### config.mk
export PLATFORM = ihp-sg13g2
export DESIGN_NAME = three_bit_counter
export DESIGN_NICKNAME = d
export VERILOG_FILES = /design/src/rtl/three_bit_counter_pkg.sv /design/src/rtl/three_bit_counter_next.sv /design/src/rtl/three_bit_counter.sv
export SDC_FILE = /design/constraint.sdc
export NUM_CORES = 1
export LEC_CHECK = 0
export BUFFER_PORTS_ARGS = -buffer_cell sg13g2_buf_2
export CORE_AREA = 22 22 85 88
export DETAILED_ROUTE_END_ITERATION = 16
export DIE_AREA = 0 0 107 110
export PLACE_DENSITY = 0.3
export SLEW_MARGIN = 5
export SYNTH_ARGS = -nofsm -noshare
export SYNTH_HDL_FRONTEND = slang
export SYNTH_SLANG_ARGS = --single-unit
### constraint.sdc
create_clock -name clk -period 0.8 [get_ports clk]
set_clock_uncertainty 0.05 [all_clocks]
set_input_delay 0.04 -clock clk [delete_from_list [all_inputs] [get_ports clk]]
set_output_delay 0.04 -clock clk [all_outputs]
set_load 0.02 [all_outputs]
### src/rtl/three_bit_counter_pkg.sv
// Shared constants and types for the three_bit_counter block.
// Optional saturation mode is selected with the THREE_BIT_COUNTER_SAT_EN macro.
package three_bit_counter_pkg;

    localparam int CNT_WIDTH_DEFAULT = 3;

    localparam logic DIR_DOWN = 1'b0;
    localparam logic DIR_UP   = 1'b1;

    typedef logic [CNT_WIDTH_DEFAULT-1:0] cnt_t;

endpackage : three_bit_counter_pkg

### src/rtl/three_bit_counter_next.sv
// Combinational next-count and terminal-count calculator for three_bit_counter.
// THREE_BIT_COUNTER_SAT_EN defined: pin at the limits; undefined: modulo wrap.
module three_bit_counter_next
    import three_bit_counter_pkg::*;
#(
    parameter int WIDTH = CNT_WIDTH_DEFAULT
) (
    input  logic [WIDTH-1:0] count,
    input  logic             up_down,
    output logic [WIDTH-1:0] count_next,
    output logic             tc
);

    localparam logic [WIDTH-1:0] CNT_MAX = '1;
    localparam logic [WIDTH-1:0] CNT_ONE = WIDTH'(1);

    logic             at_limit;
    logic [WIDTH-1:0] stepped;

    // NOTE: combinational logic uses blocking '=' and assigns every output
    // before any branch, so no path can leave a value held (no latch).
    always_comb begin
        at_limit   = (up_down == DIR_UP) ? (count == CNT_MAX) : (count == '0);
        stepped    = (up_down == DIR_UP) ? (count + CNT_ONE) : (count - CNT_ONE);
        tc         = at_limit;
        count_next = stepped;
`ifdef THREE_BIT_COUNTER_SAT_EN
        if (at_limit) begin
            count_next = count;
        end
`endif
    end

endmodule : three_bit_counter_next

### src/rtl/three_bit_counter.sv
// Up/down WIDTH-bit counter with terminal-count flag and async active-high reset.
// Saturating behaviour is enabled by defining THREE_BIT_COUNTER_SAT_EN.
module three_bit_counter
    import three_bit_counter_pkg::*;
#(
    parameter int WIDTH = CNT_WIDTH_DEFAULT
) (
    input  logic             clk,
    input  logic             rst,
    input  logic             up_down,
    output logic [WIDTH-1:0] count,
    output logic             tc
);

    // Initialiser gives a defined value in simulation before the first reset.
    logic [WIDTH-1:0] count_q = '0;
    logic [WIDTH-1:0] count_d;

    three_bit_counter_next #(
        .WIDTH(WIDTH)
    ) u_next (
        .count     (count_q),
        .up_down   (up_down),
        .count_next(count_d),
        .tc        (tc)
    );

    // NOTE: sequential state uses non-blocking '<=' so every register
    // samples pre-edge values, independent of block ordering.
    always_ff @(posedge clk or posedge rst) begin
        if (rst) begin
            count_q <= '0;
        end else begin
            count_q <= count_d;
        end
    end

    assign count = count_q;

endmodule : three_bit_counter

# Word level (Yosys, flattened, before mapping)
# Index checks and enable logic that the tools add are counted.
# Widths: inputs -> output; s select.
[word_totals] ff_bits=3 latchBits=0 ram_bits=0 rom_bits=0 inputBits=3 out_inout_bits=4 elab_cells=7 memories=0
[op_classes] addsub=2 n_mul=0 n_div=0 order_cmp=0 n_eq_ne=1 n_shift=0 mux=2 bitwise=0 reduce_logical=1
[op_table] operator="$add 3x1->3 const B" count=1
[op_table] operator="$eq 3x3->1 const B" count=1
[op_table] operator="$logic_not 3->1" count=1
[op_table] operator="$mux 3" count=1
[op_table] operator="$sub 3x1->3 const B" count=1
[op_table] operator="$mux 1" count=1

# Logic depth before layout (Yosys ltp)
# Gate-level depths: netlist of the first run.
[depth] word_depth=2 mapped_depth=3 depth_no_buf=3

# Hierarchy
# A second synthesis of the first run with hierarchy kept.
[hier_totals] hier_cells=14 hier_area_um2=274.0
[by_module_without_submodules] mod="three_bit_counter" n_inst=1 cells_per_inst=4 area_each_um2=154.2 seq_area_each_um2=147.0
[by_module_without_submodules] mod="three_bit_counter_next" n_inst=1 cells_per_inst=10 area_each_um2=119.8 seq_area_each_um2=0.0

# Least setup slack after synthesis of the first run
# Ideal clock, no wire load.
[synth_path] path_kind="reg2reg" startpoint="register count_q[1], in the netlist count[1]" endpoint="register count_q[2], in the netlist count[2]" setup_time_ns=0.125 arrival_ns=0.550 required_time_ns=0.625 path_slack_ns=0.075 stages_incl_launch_ff=4 n_path_buf=0 synth_period_minus_slack_ns=0.725 cell_sequence="dfrbpq_1 and2_2 a21oi_2 xnor2_1"
[synth_via] elab_chain_cells=2 elab_cells_between_ends=3 cone_classes="2 x add/sub; 1 x mux"
[synth_rtl] element="from (decl)" line_no="three_bit_counter.sv:16" text="logic [WIDTH-1:0] count_q = '0;"
[synth_rtl] element="from (signal assigned)" line_no="three_bit_counter.sv:34" text="count_q <= count_d;"
[synth_rtl] element="$sub 3x1->3 or $add 3x1->3 (tied branches)" line_no="three_bit_counter_next.sv:24" text="stepped = (up_down == DIR_UP) ? (count + CNT_ONE) : (count - CNT_ONE);"
[synth_rtl] element="$mux 3 *" line_no="three_bit_counter_next.sv:24"
[synth_rtl] element="named net count_d[2]" line_no="three_bit_counter.sv:17" text="logic [WIDTH-1:0] count_d;"
# The timed path passes the listed nets; every way through them passes the cells marked *.

# Worst setup path after layout of the first run
[layout_path] startpoint="register count_q[0], in the netlist count[0]" endpoint="output tc"
[layout_via] elab_chain_cells=2 elab_cells_between_ends=3 cone_classes="1 x eq/ne; 1 x mux; 1 x reduce/logical"
[layout_rtl] element="$eq 3x3->1 or $logic_not 3->1 (tied branches)" line_no="three_bit_counter_next.sv:23" text="at_limit = (up_down == DIR_UP) ? (count == CNT_MAX) : (count == '0);"
[layout_rtl] element="$mux 1 *" line_no="three_bit_counter_next.sv:23"
[layout_rtl] element="to (decl)" line_no="three_bit_counter.sv:12" text="output logic tc"
# Mark *: on every way between the ends. The rest lies on a longest branch, timed or not.

==> reports/results.md, run 1 <==
* **area enclosed by the die boundary** 11800 um^2
* **cell area after technology mapping** 272 um^2
* **number of sinks driven by the clock tree** 3
* **maximum number of pins on one net before global-route repair** 7
* **Syn Inst Count** 14
* **maximum VDD drop** 1350 uV
* **count of antenna-violating nets left after detailed routing** 0
* **final antenna diode count** 0
* **P per Cell Area** 1620 nW/um^2
* **worst path bufs/invs** 1
* **Period minus WS final** 0.765 ns
* **Final nets** 31
* **DRT iter0 DRCs** 3
* **clock buffers created by TritonCTS** 3
* **Metal4 Use GR** 0%
* **final critical-path share of the clock period** 95.6%
* **row cnt** 17
* **Worst setup SP type** flip-flop
* **horizontal die dimension** 107 um
* **GRT Resource Usage Total** 0.934%
* **number of filler instances in the final layout** 320
* **Synthesis Warnings** 1
* **clk buf depth** 2
* **worst hold-check path type** input port to async pin
* **Final Slew Violations** 0
* **detailed-router iteration count before antenna repair** 2
* **Metal2 Routed Length** 178 um
* **I/O pin count** 7
* **total wire length** 624 um
* **synthesized flop and latch total** 3
* **max cap viols** 0
* **clock tree from TritonCTS** built
* **final worst setup slack** 0.0353 ns
* **buffers added on ports** 6
* **RSZ-0062 raised after global routing** yes
* **initial antenna violation count** 0
* **number of max-fanout violations in the final report** 0
* **clock input transition at the sequential cells of the worst setup and hold paths** 0.03 ns
* **Largest register FFs** 3
* **final number of setup-violating endpoints** 0
* **chain of cells forming the critical path** nor4_2, nand2b_1, buf_2
* **remaining global-route overflow** 0
* **critical path data arrival time** 0.67 ns
* **Chip Height** 110 um
* **level count of the clock H-tree** 1
* **longest individual stage delay on the worst path** 0.22 ns
* **clock tree root driver cell** sg13g2_buf_2
* **vias per cell** 4.70
* **count of distinct cell types in the synthesized netlist** 9
* **reported leakage power** 227 nW
* **maximum fanout along the worst path** 6
* **Hold Buf Count CTS** 0
* **setup slack at placement** 0.101 ns
* **Metal4 wirelength from detailed routing** 0 um
* **global-route wire length before repair** 957 um
* **fmax** 1310 MHz
* **gp weighted congestion** 0.471
* **classification of the worst setup path** flip-flop to output pin
* **Least-Margin Pin Slew** 0.0958 ns
* **dominant delay contributor by cell family on the critical path** flip-flops
* **Req. time, crit path** 0.71 ns
* **Hold Vio Cnt, Final** 0
* **average wire per standard cell** 23.1 um
* **status** finished clean
* **syn nets** 17
* **worst-path cell with the longest stage delay** sg13g2_dfrbpq_2
* **Metal2 Resource Use GR** 1.10%
* **layer with the highest usage** Metal3
* **placeable core region** 4040 um^2
* **DRC errors left** 0
* **mean post-synth cell area** 19.4 um^2
* **total Metal3 wirelength after detailed routing** 446 um
* **Metal3 Track Usage GR** 2.45%
* **routed via count** 127
* **worst hold-check slack** 0.107 ns
* **area post-placement** 327 um^2
* **Setup TNS Final** 0 ns
* **layout cell share with drive strength beyond 1** 55.6%
* **Crit. End Element** output pin
* **number of global-route vias before repair** 150
* **worst rel slew slack** 96.2%
* **latest clock arrival within the worst-skew pair** 0.13 ns
* **final std cell area, no fill** 396 um^2
* **proportion of synthesized chip area in sequential cells** 54.0%
* **number of well taps** 0
* **area growth from synthesis to layout** 45.3%
* **initial core utilization** 6.74%
==> synthesized netlist by cell type <==
library cell | number | area (um^2)
sg13g2_dfrbpq_1 | 3 | 147
sg13g2_xnor2_1 | 3 | 43.5
sg13g2_inv_1 | 2 | 10.9
sg13g2_a21oi_2 | 1 | 14.5
sg13g2_and2_2 | 1 | 10.9
sg13g2_nand2b_1 | 1 | 9.07
sg13g2_nand3_1 | 1 | 9.07
sg13g2_nor3_2 | 1 | 16.3
sg13g2_nor4_1 | 1 | 10.9
==> path summary, 6_finish.rpt <==
kind,startpoint,endpoint,slack [ns],cells past startpoint
max,count[0],tc,0.04,3
min,rst,count[1],0.11,2
max reg2reg,count[1],count[2],0.09,4
min reg2reg,count[0],count[0],0.27,1
max in group asynchronous,rst,count[2],0.57,2
min in group clk,up_down,count[2],0.12,4
==> cell families (layout without fill, tap and decap cells) <==
family,after synthesis,in the layout,share of synthesized area (%)
buffers and inverters,2,15,4.00
AOI/OAI and AO/OA,1,1,5.33
DFF,3,3,54.0
xor gates and xnor gates,3,3,16.0
and+or+nand+nor,5,5,20.7
==> final cells by class <==
| type | count | area (um^2) | area share, % |
|---|---|---|---|
| Sequential cell | 3 | 151 | 38.1 |
| Multi-Input combinational cell | 9 | 125 | 31.7 |
| Timing Repair Buffer | 9 | 76.2 | 19.3 |
| Clock buffer | 3 | 27.2 | 6.88 |
| Inverter | 2 | 10.9 | 2.75 |
| Clock inverter | 1 | 5.44 | 1.38 |
==> stage by stage <==
| stage | power [mW] | utilization, % | std cells |
|---|---|---|---|
| floorplan | 0.407 | - | 14 |
| global placement | 0.482 | 8.08 | 20 |
| detailed placement | 0.481 | 8.08 | 20 |
| CTS | 0.638 | 9.34 | 26 |
| global route | 0.680 | 9.79 | 27 |
| finish | 0.640 | 9.79 | 27 |
==> worst reg2reg max path: cells and delay by family (launching register included) <==
family	cells	stage delay (ns)
XOR/XNOR	1	0.09
flip-flops	1	0.20
buffers and inverters	1	0.08
AND/OR/NAND/NOR	1	0.11
AO/OA/AOI/OAI	1	0.06
==> what timing repair did <==
item | CTS | global route
setup endpoints to repair | 1 | 1
gates resized for setup | 2 | 1
setup buffers | 2 | 1
pin swaps | 0 | 0
==> routing by layer <==
metal	vias up	part of all wire [%]
Metal1	73	-
Metal2	54	29
Metal3	0	71
Metal4	0	0
Metal5	-	0
==> placed cells by master, fill, tap and decap left out <==
cell type / count
sg13g2_dfrbpq_1: 1
sg13g2_buf_1: 3
sg13g2_and2_2: 1
sg13g2_nor4_2: 1
sg13g2_nand2b_1: 1
sg13g2_nand3_1: 1
sg13g2_inv_1: 3
sg13g2_xnor2_1: 3
sg13g2_nor3_2: 1
sg13g2_dfrbpq_2: 2
sg13g2_a21oi_2: 1
sg13g2_buf_2: 9
==> where the power goes <==
part	internal (mW)	switching, mW
Combinational	0.0998	0.102
Sequential	0.276	0.0353
Clock	0.0768	0.0491
(Power assumes the default switching activity.)
==> run 2: changes to the inputs <==
--- a/config.mk
+++ b/config.mk
@@ -9,7 +9,6 @@
 export CORE_AREA = 22 22 85 88
 export DETAILED_ROUTE_END_ITERATION = 16
 export DIE_AREA = 0 0 107 110
-export PLACE_DENSITY = 0.3
 export SLEW_MARGIN = 5
 export SYNTH_ARGS = -nofsm -noshare
 export SYNTH_HDL_FRONTEND = slang
==> run 2 against run 1 <==
Against the previous run: critical endpoint unchanged; fmax down 3.2%; first-iteration DRC count grew to 3.0 times the previous value; worst setup slack got worse by 0.025 ns; routed wire length increased by 9.3%; utilization rose by 0.36 points; via count grew 13%; combinational power about the same.
==> reports/results.md, run 2 (synthesis gave the netlist of run 1 again) <==
* **final core utilization** 10.1%, was 9.79%
* **Chip Height** 110 um, unchanged
* **clock tree from TritonCTS** built, unchanged
* **remaining global-route overflow** 0, unchanged
* **detailed-router iteration count before antenna repair** 2, unchanged
* **Crit. End Element** output pin, unchanged
* **number of max-fanout violations in the final report** 0, unchanged
* **latest clock arrival within the worst-skew pair** 0.13 ns, about the same
* **number of sinks driven by the clock tree** 3, unchanged
* **r2r startpoint** count[1], unchanged
* **reported leakage power** 225 nW, was 227 nW
* **Least-Margin Pin Slew** 0.0983 ns, was 0.0958 ns
* **count of antenna-violating nets left after detailed routing** 0, unchanged
* **portion of total power attributed to combinational logic** 31.0%, was 31.6%
* **Metal4 wirelength from detailed routing** 4 um, was 0 um
* **clock input transition at the sequential cells of the worst setup and hold paths** 0.03 ns, about the same
* **switching share of power** 29.4%, was 29.2%
* **worst rel slew slack** 96.1%, was 96.2%
* **max cap viols** 0, unchanged
* **worst hold-check path type** input port to async pin, unchanged
* **DRC errors left** 0, unchanged
* **Flop pwr share** 49.6%, was 48.7%
* **number of cells in the finished layout apart from fillers** 29, was 27
* **fmax** 1270 MHz, was 1310 MHz
* **final critical-path share of the clock period** 98.7%, was 95.6%
* **average wire per standard cell** 23.5 um, was 23.1 um
* **clk buf depth** 2, unchanged
* **initial core utilization** 6.74%, unchanged
* **classification of the worst setup path** flip-flop to output pin, unchanged
* **Metal2 Routed Length** 263 um, was 178 um
* **cell depth of the worst flop-to-flop path** 4, unchanged
* **final number of setup-violating endpoints** 0, unchanged
* **Hold Buf Count CTS** 0, unchanged
* **area enclosed by the die boundary** 11800 um^2, unchanged
* **number of filler instances in the final layout** 323, was 320
* **chain of cells forming the critical path** and2_2, nand3_1, nand2b_1, buf_2, was nor4_2, nand2b_1, buf_2
* **number of global-route vias before repair** 134, was 150
* **Req. time, crit path** 0.71 ns, about the same
* **commonest cells after routing, fill and taps aside** 9 x sg13g2_buf_2, 5 x sg13g2_buf_1, 3 x sg13g2_xnor2_1, 3 x sg13g2_inv_1, 2 x sg13g2_dfrbpq_2, was 9 x sg13g2_buf_2, 3 x sg13g2_xnor2_1, 3 x sg13g2_inv_1, 3 x sg13g2_buf_1, 2 x sg13g2_dfrbpq_2
* **clock tree root driver cell** sg13g2_buf_2, unchanged
* **total Metal3 wirelength after detailed routing** 414 um, was 446 um
* **maximum fanout along the worst path** 5, was 6
* **Storage cell area** 151 um^2, unchanged
* **level count of the clock H-tree** 1, unchanged
* **global-route wire length before repair** 864 um, was 957 um
* **total wire length** 682 um, was 624 um
* **cell internal pwr** 452 uW, was 453 uW
* **Period minus WS final** 0.790 ns, was 0.765 ns
* **gp weighted congestion** 0.479, was 0.471
* **Largest register FFs** 3, unchanged
* **routed via count** 143, was 127
* **P per Cell Area** 1560 nW/um^2, was 1620 nW/um^2
* **relative contribution of the clock network to total power** 19.4%, was 19.7%
* **Worst R2R Setup Slack** 0.08 ns, was 0.09 ns
* **layout cell share with drive strength beyond 1** 51.7%, was 55.6%
* **placeable core region** 4040 um^2, unchanged
* **row cnt** 17, unchanged
* **critical path data arrival time** 0.70 ns, was 0.67 ns
* **final antenna diode count** 0, unchanged
* **maximum VDD drop** 2960 uV, was 1350 uV
* **Hold Vio Cnt, Final** 0, unchanged
* **vias per cell** 4.93, was 4.70
* **critical register-to-register path endpoint** count[2], unchanged
* **clock buffers created by TritonCTS** 3, unchanged
* **I/O pin count** 7, unchanged
* **longest individual stage delay on the worst path** 0.21 ns, was 0.22 ns
* **Final Slew Violations** 0, unchanged
* **Sw Pwr** 189 uW, was 187 uW
* **maximum number of pins on one net before global-route repair** 7, unchanged
* **Final nets** 33, was 31
* **number of well taps** 0, unchanged
* **DRT iter0 DRCs** 9, was 3
* **area taken by multi-input logic gates** 125 um^2, unchanged
* **GRT Resource Usage Total** 0.908%, was 0.934%
* **buffers added on ports** 6, unchanged
* **DP Cell Count** 20, unchanged
* **Worst setup SP type** flip-flop, unchanged
* **horizontal die dimension** 107 um, unchanged
* **area growth from synthesis to layout** 50.7%, was 45.3%
* **most common cell after layout, fill and taps aside** sg13g2_buf_2, unchanged
* **initial antenna violation count** 0, unchanged
* **status** finished clean, unchanged
* **worst-path cell with the longest stage delay** sg13g2_dfrbpq_2, unchanged
run 2: cell type report:
type / instances / area share [%]
repair buffers: 11 / 22.1
clock buffers: 3 / 6.64
multi-input cells: 9 / 30.5
flip-flops and latches: 3 / 36.7
clock inverters: 1 / 1.33
inverters: 2 / 2.65
run 2: stage by stage:
stage | total power [mW] | TNS (ns) | hold WS, ns | setup WS (ns) | area (um^2)
floorplan | 0.407 | 0 | 0.136 | 0.0745 | 272
CTS | 0.614 | 0 | 0.0960 | 0.0104 | 363
finish | 0.641 | 0 | 0.0981 | 0.0103 | 410
detailed placement | 0.476 | 0 | 0.239 | 0.110 | 327
global placement | 0.472 | 0 | 0.233 | 0.123 | 327
global route | 0.689 | -0.0288 | 0.101 | -0.0288 | 410
run 2: how the worst max path moves through the flow:
stage | from | to | slack, ns | cells after the start
detailed placement | count[1] | count[2] | 0.11 | 3
finish | count[1] | tc | 0.01 | 4
floorplan | count[1] | count[2] | 0.07 | 3
global placement | count[1] | count[2] | 0.12 | 3
CTS | count[0] | tc | 0.01 | 3
global route | count[1] | tc | -0.03 | 4
run 2: layer usage:
layer	track usage, %	share of wire (%)	vias to the layer above
Metal1	-	-	77
Metal2	1.31	39	64
Metal3	2.20	61	2
Metal4	0	0.59	0
Metal5	0	0	-
run 2: power by group through the flow:
stage | Sequential, mW | Combinational, mW | Clock (mW)
6_report | 0.318 | 0.199 | 0.124
5_1_grt | 0.323 | 0.226 | 0.140
4_1_cts | 0.314 | 0.170 | 0.130
3_5_place_dp | 0.308 | 0.169 | 0
3_3_place_gp | 0.305 | 0.167 | 0
2_1_floorplan | 0.332 | 0.0752 | 0
run 2: worst max-delay path: cells and delay by family, from the launching register on:
family,cells,cell delay (ns)
simple gates,3,0.26
flops,1,0.21
buf+inv,1,0.10
run 2: repair_timing:
item,in CTS,in global routing
pin swaps,0,1
setup buffers,0,5
cloned,0,0
setup endpoints to repair,1,1
gates resized for setup,2,1
==> run 3: changes to the inputs <==
--- a/config.mk
+++ b/config.mk
@@ -12,4 +12,5 @@
 export SLEW_MARGIN = 5
 export SYNTH_ARGS = -nofsm -noshare
 export SYNTH_HDL_FRONTEND = slang
+export SYNTH_HIERARCHICAL = 1
 export SYNTH_SLANG_ARGS = --single-unit
==> run 3 against run 2 <==
Against the previous run: utilization rose by 0.22 points; routed wire length rose by 2.2%; synthesized area increased by 0.67%; critical path depth decreased by 1; global-route usage up 0.12 points; register-to-register slack barely moved; highest routed layer unchanged.
==> reports/results.md, run 3 <==
* **level count of the clock H-tree** 1, unchanged
* **Worst R2R Setup Slack** 0.08 ns, about the same
* **r2r startpoint** count[1], unchanged
* **longest individual stage delay on the worst path** 0.20 ns, was 0.21 ns
* **clock input transition at the sequential cells of the worst setup and hold paths** 0.03 ns, about the same
* **Worst setup SP type** flip-flop, unchanged
* **number of sinks driven by the clock tree** 3, unchanged
* **worst hold-check path type** input port to async pin, unchanged
* **global-route wire length before repair** 957 um, was 864 um
* **Largest register FFs** 3, unchanged
* **number of global-route vias before repair** 151, was 134
* **remaining global-route overflow** 0, unchanged
* **count of antenna-violating nets left after detailed routing** 0, unchanged
* **Hold Buf Count CTS** 0, unchanged
* **number of max-fanout violations in the final report** 0, unchanged
* **Setup TNS Final** 0 ns, unchanged
* **worst path bufs/invs** 1, unchanged
* **proportion of synthesized chip area in sequential cells** 53.6%, was 54.0%
* **DRT iter0 DRCs** 7, was 9
* **final core utilization** 10.4%, was 10.1%
* **critical register-to-register path endpoint** count[2], unchanged
* **Crit. End Element** output pin, unchanged
* **layout cell share with drive strength beyond 1** 53.3%, was 51.7%
* **row cnt** 17, unchanged
* **Synthesis Warnings** 4, was 1
* **Chip Height** 110 um, unchanged
* **number of filler instances in the final layout** 325, was 323
* **reported leakage power** 224 nW, was 225 nW
* **Least-Margin Pin Slew** 0.112 ns, was 0.0983 ns
* **Final Slew Violations** 0, unchanged
* **final number of setup-violating endpoints** 0, unchanged
* **worst-path cell with the longest stage delay** sg13g2_dfrbpq_2, unchanged
* **total wire length** 697 um, was 682 um
* **average wire per standard cell** 23.2 um, was 23.5 um
* **cell depth of the worst flop-to-flop path** 4, unchanged
* **dominant delay contributor by cell family on the critical path** simple AND/OR/NAND/NOR gates, unchanged
* **worst rel slew slack** 95.5%, was 96.1%
* **Final nets** 34, was 33
* **maximum fanout along the worst path** 5, unchanged
* **area post-placement** 328 um^2, was 327 um^2
* **area growth from synthesis to layout** 53.0%, was 50.7%
* **Syn Inst Count** 14, unchanged
* **worst hold-check slack** 0.0655 ns, was 0.0981 ns
* **final antenna diode count** 0, unchanged
* **Area contributors post-synth** sg13g2_dfrbpq_1 54%, sg13g2_xnor2_1 16%, sg13g2_nor3_2 6.0%, unchanged
* **number of well taps** 0, unchanged
* **initial core utilization** 6.78%, was 6.74%
* **final std cell area, no fill** 419 um^2, was 410 um^2
* **P per Cell Area** 1520 nW/um^2, was 1560 nW/um^2
* **latest clock arrival within the worst-skew pair** 0.13 ns, about the same
* **maximum VDD drop** 1190 uV, was 2960 uV
* **Hold Vio Cnt, Final** 0, unchanged
* **synthesized flop and latch total** 3, unchanged
* **Req. time, crit path** 0.71 ns, about the same
* **clock tree root driver cell** sg13g2_buf_2, unchanged
* **DRC errors left** 0, unchanged
* **area enclosed by the die boundary** 11800 um^2, unchanged
* **commonest cells after routing, fill and taps aside** 9 x sg13g2_buf_2, 6 x sg13g2_buf_1, 3 x sg13g2_xnor2_1, was 9 x sg13g2_buf_2, 5 x sg13g2_buf_1, 3 x sg13g2_xnor2_1, 3 x sg13g2_inv_1, 2 x sg13g2_dfrbpq_2
* **most common flop cell mapped by yosys** sg13g2_dfrbpq_1, unchanged
* **initial antenna violation count** 0, unchanged
* **placeable core region** 4040 um^2, unchanged
* **gp weighted congestion** 0.479, about the same
* **clk buf depth** 2, unchanged
* **most common cell after layout, fill and taps aside** sg13g2_buf_2, unchanged
* **half-perimeter wire length after detailed placement** 499 um
* **I/O pin count** 7, unchanged
* **share of the synthesized area in the top cell type** 53.6%, was 54.0%
* **library cell with the largest summed area after synthesis** sg13g2_dfrbpq_1, unchanged
* **status** finished clean, unchanged
* **max cap viols** 0, unchanged
* **maximum number of pins on one net before global-route repair** 7, unchanged
* **fmax** 1290 MHz, was 1270 MHz
* **buffers added on ports** 6, unchanged
* **final critical-path share of the clock period** 96.6%, was 98.7%
* **top cell types by occurrence after synthesis** 3 x sg13g2_dfrbpq_1, 3 x sg13g2_xnor2_1, was 3 x sg13g2_dfrbpq_1, 3 x sg13g2_xnor2_1, 2 x sg13g2_inv_1
* **vias per cell** 4.87, was 4.93
* **syn nets** 17, unchanged
* **count of distinct cell types in the synthesized netlist** 10, was 9
* **detailed-router iteration count before antenna repair** 3, was 2
* **classification of the worst setup path** flip-flop to output pin, unchanged
* **clock buffers created by TritonCTS** 3, unchanged
* **critical path data arrival time** 0.68 ns, was 0.70 ns
* **GRT Resource Usage Total** 1.02%, was 0.908%
* **Period minus WS final** 0.773 ns, was 0.790 ns
* **routed via count** 146, was 143
* **clock tree from TritonCTS** built, unchanged
* **horizontal die dimension** 107 um, unchanged
* **mean post-synth cell area** 19.6 um^2, was 19.4 um^2
* **chain of cells forming the critical path** nor4_2, nand2b_1, buf_2, was and2_2, nand3_1, nand2b_1, buf_2
* **cell area after technology mapping** 274 um^2, was 272 um^2
run 3: cell types whose count changed after synthesis:
cell,change
sg13g2_inv_1,-1
sg13g2_inv_2,+1
run 3: worst max path at each step:
stage	endpoint	slack [ns]	depth (start not counted)	from
6_report	tc	0.03	3	count[0]
2_1_floorplan	count[2]	0.07	3	count[1]
4_1_cts	tc	0.01	4	count[1]
5_1_grt	tc	-0.002	3	count[0]
3_3_place_gp	count[2]	0.13	3	count[1]
3_5_place_dp	count[2]	0.11	3	count[1]
run 3: layout make-up:
cell class	instances	area, um^2	area share (%)
multi-input cells	9	125	29.9
flip-flops and latches	3	151	35.9
clock buffers	3	27.2	6.49
repair buffers	12	98.0	23.4
clock inverters	1	5.44	1.30
inverters	2	12.7	3.03
run 3: per-stage QoR:
step                      total power [mW]  setup slack (ns)  cells
after global placement               0.471             0.131     20
final                                0.638            0.0274     30
after detailed placement             0.478             0.107     20
after CTS                            0.628           0.00969     25
after global routing                 0.678          -0.00234     30
after floorplan                      0.407            0.0745     14
run 3: where the power goes:
part | switching, mW | internal (mW)
Clock | 0.0459 | 0.0767
Combinational | 0.103 | 0.0998
Sequential | 0.0360 | 0.276
run 3: logic make-up after synthesis:
family	synth area share [%]
xor+xnor	15.9
compound gates	5.30
flops	53.6
buf+inv	4.64
simple gates	20.5
run 3: layer usage:
| metal | share of wire [%] | wire length, um | vias up | global-route usage, % |
|---|---|---|---|---|
| Metal2 | 40 | 278 | 65 | 1.72 |
| Metal5 | 0 | 0 | - | 0 |
| Metal3 | 59 | 410 | 2 | 2.29 |
| Metal4 | 1.1 | 8 | 0 | 0 |
| Metal1 | - | - | 79 | - |
run 3: what timing repair did:
action                                  CTS  global route
setup buffers                             1             5
pin swaps                                 0             0
resized for setup                         3             0
endpoints found under the setup margin    1             1
